## src/rtl/change_dispenser_if.sv

```systemverilog
// ============================================================================
// change_dispenser_if
// ----------------------------------------------------------------------------
// Purpose : groups the request handshake, coin-mechanism handshake and the
//           status outputs of change_dispenser into one bundle.
// Params  : INV_W - width of the inventory count signals (must match the
//                   INV_W of the change_dispenser instance using it).
// Signals : req_valid/req_ready/req_amt/refill - change request side
//           eject50/eject100/eject_ack          - coin mechanism side
//           done/short/owed                     - request completion status
//           inv50/inv100/jam                    - inventory and fault status
// Modports: master - requester/mechanism side (testbench or host logic)
//           slave  - the dispenser itself
// ============================================================================
interface change_dispenser_if #(
    parameter int INV_W = 4
);
    logic             req_valid;
    logic             req_ready;
    logic [2:0]       req_amt;
    logic             refill;
    logic             eject50;
    logic             eject100;
    logic             eject_ack;
    logic             done;
    logic             short;
    logic [2:0]       owed;
    logic [INV_W-1:0] inv50;
    logic [INV_W-1:0] inv100;
    logic             jam;

    modport master (
        output req_valid, req_amt, refill, eject_ack,
        input  req_ready, eject50, eject100, done, short, owed, inv50, inv100, jam
    );

    modport slave (
        input  req_valid, req_amt, refill, eject_ack,
        output req_ready, eject50, eject100, done, short, owed, inv50, inv100, jam
    );
endinterface

```

## src/rtl/change_dispenser.sv

```systemverilog
// ============================================================================
// change_dispenser
// ----------------------------------------------------------------------------
// Purpose : pays out change (in 50-centavo units) with 100 and 50 coins using
//           greedy largest-coin-first selection. Each coin is a timed eject
//           pulse followed by an acknowledge from the coin mechanism. Tracks
//           coin inventory and reports any unpaid remainder.
//
// Optional feature macro: CHANGE_TIMEOUT_EN
//   defined   - a coin not acknowledged within TIMEOUT_CYC cycles is treated
//               as jammed: its denomination's inventory is zeroed, jam is set
//               (sticky until refill/reset) and payout continues with the
//               other denomination.
//   undefined - the ack wait is unbounded and jam is tied low.
//
// Ports   : CLOCK_50  - clock
//           reset_n   - asynchronous active-low reset
//           bus       - change_dispenser_if.slave:
//             req_valid/req_amt in, req_ready out (high iff idle)
//             refill in (honoured only when idle)
//             eject50/eject100 out, eject_ack in
//             done/short/owed out (completion report, owed held)
//             inv50/inv100 out (inventory), jam out (sticky fault)
// ============================================================================
module change_dispenser #(
    parameter int INV_W       = 4,
    parameter int INIT_50     = 8,
    parameter int INIT_100    = 8,
    parameter int EJECT_CYC   = 4,
    parameter int TIMEOUT_CYC = 1000
) (
    input  logic               CLOCK_50,
    input  logic               reset_n,
    change_dispenser_if.slave  bus
);

    // Eject counter runs EJECT_CYC-1 down to 0.
    localparam int EC_W = (EJECT_CYC > 1) ? $clog2(EJECT_CYC) : 1;

    if (EJECT_CYC < 1) begin : g_bad_eject_cyc
        $error("change_dispenser: EJECT_CYC must be >= 1");
    end
    if (INIT_50 >= (1 << INV_W)) begin : g_bad_init_50
        $error("change_dispenser: INIT_50 does not fit in INV_W bits");
    end
    if (INIT_100 >= (1 << INV_W)) begin : g_bad_init_100
        $error("change_dispenser: INIT_100 does not fit in INV_W bits");
    end
    if (TIMEOUT_CYC < 1) begin : g_bad_timeout
        $error("change_dispenser: TIMEOUT_CYC must be >= 1");
    end

    typedef enum logic [2:0] {
        S_IDLE,
        S_SELECT,
        S_EJECT,
        S_WAIT_ACK,
        S_DONE
    } state_t;

    state_t            r_state;
    state_t            w_next;

    logic [2:0]        r_rem;
    logic              r_is100;
    logic [EC_W-1:0]   r_ej_cnt;
    logic [INV_W-1:0]  r_inv50;
    logic [INV_W-1:0]  r_inv100;
    logic              r_eject50;
    logic              r_eject100;
    logic              r_done;
    logic              r_short;
    logic [2:0]        r_owed;

    logic              w_pick100;
    logic              w_pick50;
    logic              w_ack_ok;
    logic              w_jam_hit;
    logic              w_to_expired;

    // ------------------------------------------------------------------
    // State register
    // ------------------------------------------------------------------
    always_ff @(posedge CLOCK_50 or negedge reset_n) begin
        if (!reset_n) begin
            r_state <= S_IDLE;
        end else begin
            r_state <= w_next;
        end
    end

    // ------------------------------------------------------------------
    // Next-state and coin selection
    // ------------------------------------------------------------------
    always_comb begin
        w_next    = r_state;
        w_pick100 = 1'b0;
        w_pick50  = 1'b0;
        w_ack_ok  = 1'b0;
        w_jam_hit = 1'b0;
        case (r_state)
            S_IDLE: begin
                if (bus.req_valid) begin
                    w_next = S_SELECT;
                end
            end
            S_SELECT: begin
                // Greedy: a 100 only when at least two units remain; 50s
                // cover whatever the 100s cannot.
                if ((r_rem >= 3'd2) && (r_inv100 != '0)) begin
                    w_pick100 = 1'b1;
                    w_next    = S_EJECT;
                end else if ((r_rem != 3'd0) && (r_inv50 != '0)) begin
                    w_pick50 = 1'b1;
                    w_next   = S_EJECT;
                end else begin
                    w_next = S_DONE;
                end
            end
            S_EJECT: begin
                if (r_ej_cnt == '0) begin
                    w_next = S_WAIT_ACK;
                end
            end
            S_WAIT_ACK: begin
                if (bus.eject_ack) begin
                    w_ack_ok = 1'b1;
                    w_next   = S_SELECT;
                end else if (w_to_expired) begin
                    w_jam_hit = 1'b1;
                    w_next    = S_SELECT;
                end
            end
            S_DONE: begin
                w_next = S_IDLE;
            end
            default: begin
                w_next = S_IDLE;
            end
        endcase
    end

    // ------------------------------------------------------------------
    // Datapath: remaining amount, inventory, eject pulses, completion
    // ------------------------------------------------------------------
    always_ff @(posedge CLOCK_50 or negedge reset_n) begin
        if (!reset_n) begin
            r_rem      <= 3'd0;
            r_is100    <= 1'b0;
            r_ej_cnt   <= '0;
            r_inv50    <= INV_W'(INIT_50);
            r_inv100   <= INV_W'(INIT_100);
            r_eject50  <= 1'b0;
            r_eject100 <= 1'b0;
            r_done     <= 1'b0;
            r_short    <= 1'b0;
            r_owed     <= 3'd0;
        end else begin
            r_done <= 1'b0;
            case (r_state)
                S_IDLE: begin
                    // Refill and request may coincide; SELECT then sees the
                    // reloaded counts because both land on this edge.
                    if (bus.refill) begin
                        r_inv50  <= INV_W'(INIT_50);
                        r_inv100 <= INV_W'(INIT_100);
                    end
                    if (bus.req_valid) begin
                        r_rem <= bus.req_amt;
                    end
                end
                S_SELECT: begin
                    if (w_pick100 || w_pick50) begin
                        r_is100    <= w_pick100;
                        r_eject100 <= w_pick100;
                        r_eject50  <= w_pick50;
                        r_ej_cnt   <= EC_W'(EJECT_CYC - 1);
                    end else begin
                        r_done  <= 1'b1;
                        r_owed  <= r_rem;
                        r_short <= (r_rem != 3'd0);
                    end
                end
                S_EJECT: begin
                    if (r_ej_cnt == '0) begin
                        r_eject100 <= 1'b0;
                        r_eject50  <= 1'b0;
                    end else begin
                        r_ej_cnt <= r_ej_cnt - EC_W'(1);
                    end
                end
                S_WAIT_ACK: begin
                    if (w_ack_ok) begin
                        if (r_is100) begin
                            r_inv100 <= r_inv100 - INV_W'(1);
                            r_rem    <= r_rem - 3'd2;
                        end else begin
                            r_inv50 <= r_inv50 - INV_W'(1);
                            r_rem   <= r_rem - 3'd1;
                        end
                    end else if (w_jam_hit) begin
                        // A jammed tube is unusable until refilled; the
                        // amount owed is left for the other denomination.
                        if (r_is100) begin
                            r_inv100 <= '0;
                        end else begin
                            r_inv50 <= '0;
                        end
                    end
                end
                default: begin
                end
            endcase
        end
    end

`ifdef CHANGE_TIMEOUT_EN
    localparam int TO_W = (TIMEOUT_CYC > 1) ? $clog2(TIMEOUT_CYC) : 1;

    logic [TO_W-1:0] r_to_cnt;
    logic            r_jam;

    // ------------------------------------------------------------------
    // Ack timeout and sticky jam flag
    // ------------------------------------------------------------------
    always_ff @(posedge CLOCK_50 or negedge reset_n) begin
        if (!reset_n) begin
            r_to_cnt <= '0;
            r_jam    <= 1'b0;
        end else begin
            // Counter equals the number of WAIT_ACK cycles already spent.
            if (r_state == S_WAIT_ACK) begin
                r_to_cnt <= r_to_cnt + TO_W'(1);
            end else begin
                r_to_cnt <= '0;
            end
            if ((r_state == S_IDLE) && bus.refill) begin
                r_jam <= 1'b0;
            end else if (w_jam_hit) begin
                r_jam <= 1'b1;
            end
        end
    end

    assign w_to_expired = (r_to_cnt == TO_W'(TIMEOUT_CYC - 1));
    assign bus.jam      = r_jam;
`else
    assign w_to_expired = 1'b0;
    assign bus.jam      = 1'b0;
`endif

    assign bus.req_ready = (r_state == S_IDLE);
    assign bus.eject50   = r_eject50;
    assign bus.eject100  = r_eject100;
    assign bus.done      = r_done;
    assign bus.short     = r_short;
    assign bus.owed      = r_owed;
    assign bus.inv50     = r_inv50;
    assign bus.inv100    = r_inv100;

endmodule

```

## src/flat_wrapper.sv

```systemverilog
// flat-port wrapper written by rule: the top's interface ports become plain ports
module change_dispenser_flat 
#(
    parameter int INV_W       = 4,
    parameter int INIT_50     = 8,
    parameter int INIT_100    = 8,
    parameter int EJECT_CYC   = 4,
    parameter int TIMEOUT_CYC = 1000
)
  (CLOCK_50, reset_n, bus_req_valid, bus_req_amt, bus_refill, bus_eject_ack, bus_req_ready, bus_eject50, bus_eject100, bus_done, bus_short, bus_owed, bus_inv50, bus_inv100, bus_jam);
  change_dispenser_if #(.INV_W(INV_W)) bus_i ();
  input  logic CLOCK_50;
  input  logic reset_n;
  input wire logic [$bits(bus_i.req_valid)-1:0] bus_req_valid;
  input wire logic [$bits(bus_i.req_amt)-1:0] bus_req_amt;
  input wire logic [$bits(bus_i.refill)-1:0] bus_refill;
  input wire logic [$bits(bus_i.eject_ack)-1:0] bus_eject_ack;
  output wire logic [$bits(bus_i.req_ready)-1:0] bus_req_ready;
  output wire logic [$bits(bus_i.eject50)-1:0] bus_eject50;
  output wire logic [$bits(bus_i.eject100)-1:0] bus_eject100;
  output wire logic [$bits(bus_i.done)-1:0] bus_done;
  output wire logic [$bits(bus_i.short)-1:0] bus_short;
  output wire logic [$bits(bus_i.owed)-1:0] bus_owed;
  output wire logic [$bits(bus_i.inv50)-1:0] bus_inv50;
  output wire logic [$bits(bus_i.inv100)-1:0] bus_inv100;
  output wire logic [$bits(bus_i.jam)-1:0] bus_jam;
  assign bus_i.req_valid = bus_req_valid;
  assign bus_i.req_amt = bus_req_amt;
  assign bus_i.refill = bus_refill;
  assign bus_i.eject_ack = bus_eject_ack;
  assign bus_req_ready = bus_i.req_ready;
  assign bus_eject50 = bus_i.eject50;
  assign bus_eject100 = bus_i.eject100;
  assign bus_done = bus_i.done;
  assign bus_short = bus_i.short;
  assign bus_owed = bus_i.owed;
  assign bus_inv50 = bus_i.inv50;
  assign bus_inv100 = bus_i.inv100;
  assign bus_jam = bus_i.jam;
  change_dispenser #(.INV_W(INV_W), .INIT_50(INIT_50), .INIT_100(INIT_100), .EJECT_CYC(EJECT_CYC), .TIMEOUT_CYC(TIMEOUT_CYC)) u_core (.CLOCK_50(CLOCK_50), .reset_n(reset_n), .bus(bus_i));
endmodule
```

## config.mk

```make
export PLATFORM = ihp-sg13g2
export DESIGN_NAME = change_dispenser_flat
export DESIGN_NICKNAME = d
export VERILOG_FILES = /design/src/rtl/change_dispenser_if.sv /design/src/rtl/change_dispenser.sv /design/src/flat_wrapper.sv
export SDC_FILE = /design/constraint.sdc
export NUM_CORES = 1
export LEC_CHECK = 0
export CORE_MARGIN = 25
export CORE_UTILIZATION = 55
export DETAILED_ROUTE_END_ITERATION = 6
export DONT_BUFFER_PORTS = 1
export PLACE_DENSITY = 0.76
export SETUP_SLACK_MARGIN = 0.4
export SYNTH_ARGS = -nofsm -noshare
export SYNTH_HDL_FRONTEND = slang
export SYNTH_SLANG_ARGS = --single-unit
export TNS_END_PERCENT = 100
```

## constraint.sdc

```tcl
create_clock -name CLOCK_50 -period 1 [get_ports CLOCK_50]
set_input_delay 0.1 -clock CLOCK_50 [delete_from_list [all_inputs] [get_ports CLOCK_50]]
set_output_delay 0.1 -clock CLOCK_50 [all_outputs]
set_load 0.005 [all_outputs]
```

==> reports/results.ini <==
[placement]
hpwlAfterDp_um = 3420
port_buffers = 0
place_congestion = 0.495

[detailed_routing]
wire_per_inst_um = 26.2
dr.pass1.iters = 4
drt_iter0_drc = 134
vias = 1238
drc = 0
viasPerCell = 6.13
postRouteAntennaNets = 0
wl_um = 5290

[power]
power_density_mw_per_mm2 = 1520
power_leakage_nw = 76.1
ir_drop_mv = 17.2

[die]
tap_cells = 0
dieArea_sq_mm = 0.0130
die_w_um = 114
die_h_um = 114
num_rows = 16
start_util = 0.592
num_io_pins = 25
core_area_sq_mm = 0.00383

[clock_tree]
clockBufferDepth = 2
clk_pin_slew_ps = 80
cts_sinks = 24
insertion_delay_ps = 210
cts_max_level = 2
cts_tree = built
cts_root_buf = buf_2
numCtsBuffers = 5

[global_route]
grt_pass1_wl_um = 7630
grt_start_max_net_pins = 25
grt_usage = 0.0551
grt_pass1_vias = 1146
grt_overflow = 0
antenna_found_initial = 0

[timing]
relSlewSlack = 0.939
worst_slew_pin_slew_ps = 153
rsz0062_at_grt = true
max_freq_mhz = 941
setup_viol = 4
worst_slack_ps = -63.1
finalCritPeriodShare = 1.06
skew_ps = 16.3
slew_violations = 0
final.setup.tns_ps = -219
fanout_violations = 0
finalHoldViolCount = 24
fin_crit_ps = 1060
hold_slack_ps = -19.2

[worst_setup_path]
path_buf_inv = 1
critPathMaxStageDelay_ps = 270
cp_data_required_time_ps = 1090
critPathCaptureType = flip-flop
arrival_ps = 1150
path_delay_family = simple AND/OR/NAND/NOR gates
crit_type = flip-flop to flip-flop
crit_path_max_fanout = 5
worstPathCellList = or4_1 > nand2_2 > nand3b_1 > buf_2 > mux2_1
rrSetupSlack_ps = -60
start_kind = flip-flop
crit_slowest_cell = or4_1

[flow_run]
maxCapViolCount = 0

[logic_synthesis]
syn_nets = 143
yosys-top-cells-area = dfrbpq_1, o21ai_1, mux2_1, a21o_1, nor2_1
synth.cell_area_sq_mm = 0.00227
ys_warn_count = 1
postSynthAreaPerCell_sq_um = 16.8
synth_largest_area_cell = dfrbpq_1
ys_seq_area_frac = 0.518
synth_cell_type_count = 28
synth_seq_cells = 24
yosysTopAreaCellShare = 0.518
synth_cells = 135

[worst_hold_path]
hp-class = input port to asynchronous set/reset pin

[outcome]
status = complete, but fails checks
failed_checks = negative hold slack, negative setup slack

[cells_and_area]
area_growth_pct = 33.1
antennaDiodeCount = 0
fin_nets = 209
mostFrequentLayoutCell = buf_1
drive_gt1_frac = 0.356
final_cell_mix = buf_1, buf_2, o21ai_1

## where the power goes
part / internal, mW / switching, mW
logic: 1.09 / 1.02
clock network: 0.134 / 0.208
registers: 1.90 / 0.220
## cells in the mapped netlist, drive strengths merged
cell and count:
a21o 7, a21oi 10, a22oi 6, and2 6
buf 4, dfrbpq 24, inv 13, mux2 5
nand2 6, nand2b 6, nand3b 2, nor2 12
nor2b 5, nor3 8, o21ai 18, or2 1
or4 1, tielo 1
## cell type report
cell class                      count  area [sq um]
Multi-Input combinational cell     93          1040
Timing Repair Buffer               63           624
Inverter                           13          83.5
Tie cell                            1          7.26
Sequential cell                    24          1200
Fill cell                         149           813
Clock buffer                        8          67.1
## routing by layer
layer | GRT usage | wire, um | vias to the layer above
Metal1 | - | - | 611
Metal2 | 0.151 | 2830 | 563
Metal3 | 0.0770 | 2060 | 64
Metal4 | 0.00187 | 397 | 0
Metal5 | 0 | 0 | -
## worst register-to-register path: stages, from the launching register on
cell and delay, ps:
dfrbpq_1 210, or4_1 270, nand2_2 60, nand3b_1 120, buf_2 140, mux2_1 140
## worst paths after layout
check | depth (start not counted) | to | startpoint
setup / recovery | 5 | u_core.bus.owed[1] | u_core.bus.inv50[1]
hold / removal | 0 | u_core.r_is100 | reset_n
setup reg to reg | 5 | u_core.bus.owed[1] | u_core.bus.inv50[1]
hold reg to reg | 1 | u_core.bus.owed[0] | u_core.bus.owed[0]
max in group asynchronous | 0 | u_core.bus.owed[1] | reset_n
min in group CLOCK_50 | 2 | u_core.r_rem[2] | bus_req_amt[2]
## what timing repair did
item,4_1_cts,5_1_grt
resized for setup,37,20
setup buffers,23,10
hold endpoints to repair,15,25
endpoints found under the setup margin,32,32
pin swaps,22,8
## state kept, by name (all words and copies together) (netlist names)
register	cells
u_core.r_state	3
u_core.bus.inv100	4
u_core.bus.inv50	4
u_core.bus.done	1
u_core.r_is100	1
u_core.r_ej_cnt	2
u_core.bus.eject50	1
u_core.r_rem	3
u_core.bus.owed	3
u_core.bus.eject100	1
u_core.bus.short	1
## cell families after synthesis
kind of cell | share of synthesized area
other cells | 0.00320
compound gates | 0.185
simple gates | 0.196
buf+inv | 0.0576
flops | 0.518
mux | 0.0400
## through the flow
stage | setup WS (ps) | utilization | instances | total power, mW | cell area [sq um]
2_1_floorplan | 46.9 | - | 135 | 3.06 | 2280
3_3_place_gp | 19.4 | 0.639 | 160 | 3.44 | 2450
3_5_place_dp | -53.1 | 0.639 | 160 | 3.53 | 2450
4_1_cts | 21.6 | 0.744 | 191 | 4.29 | 2850
5_1_grt | -87.8 | 0.788 | 202 | 4.84 | 3020
6_report | -63.1 | 0.788 | 202 | 4.58 | 3020
No activity file was read; power rests on OpenSTA's default activity.
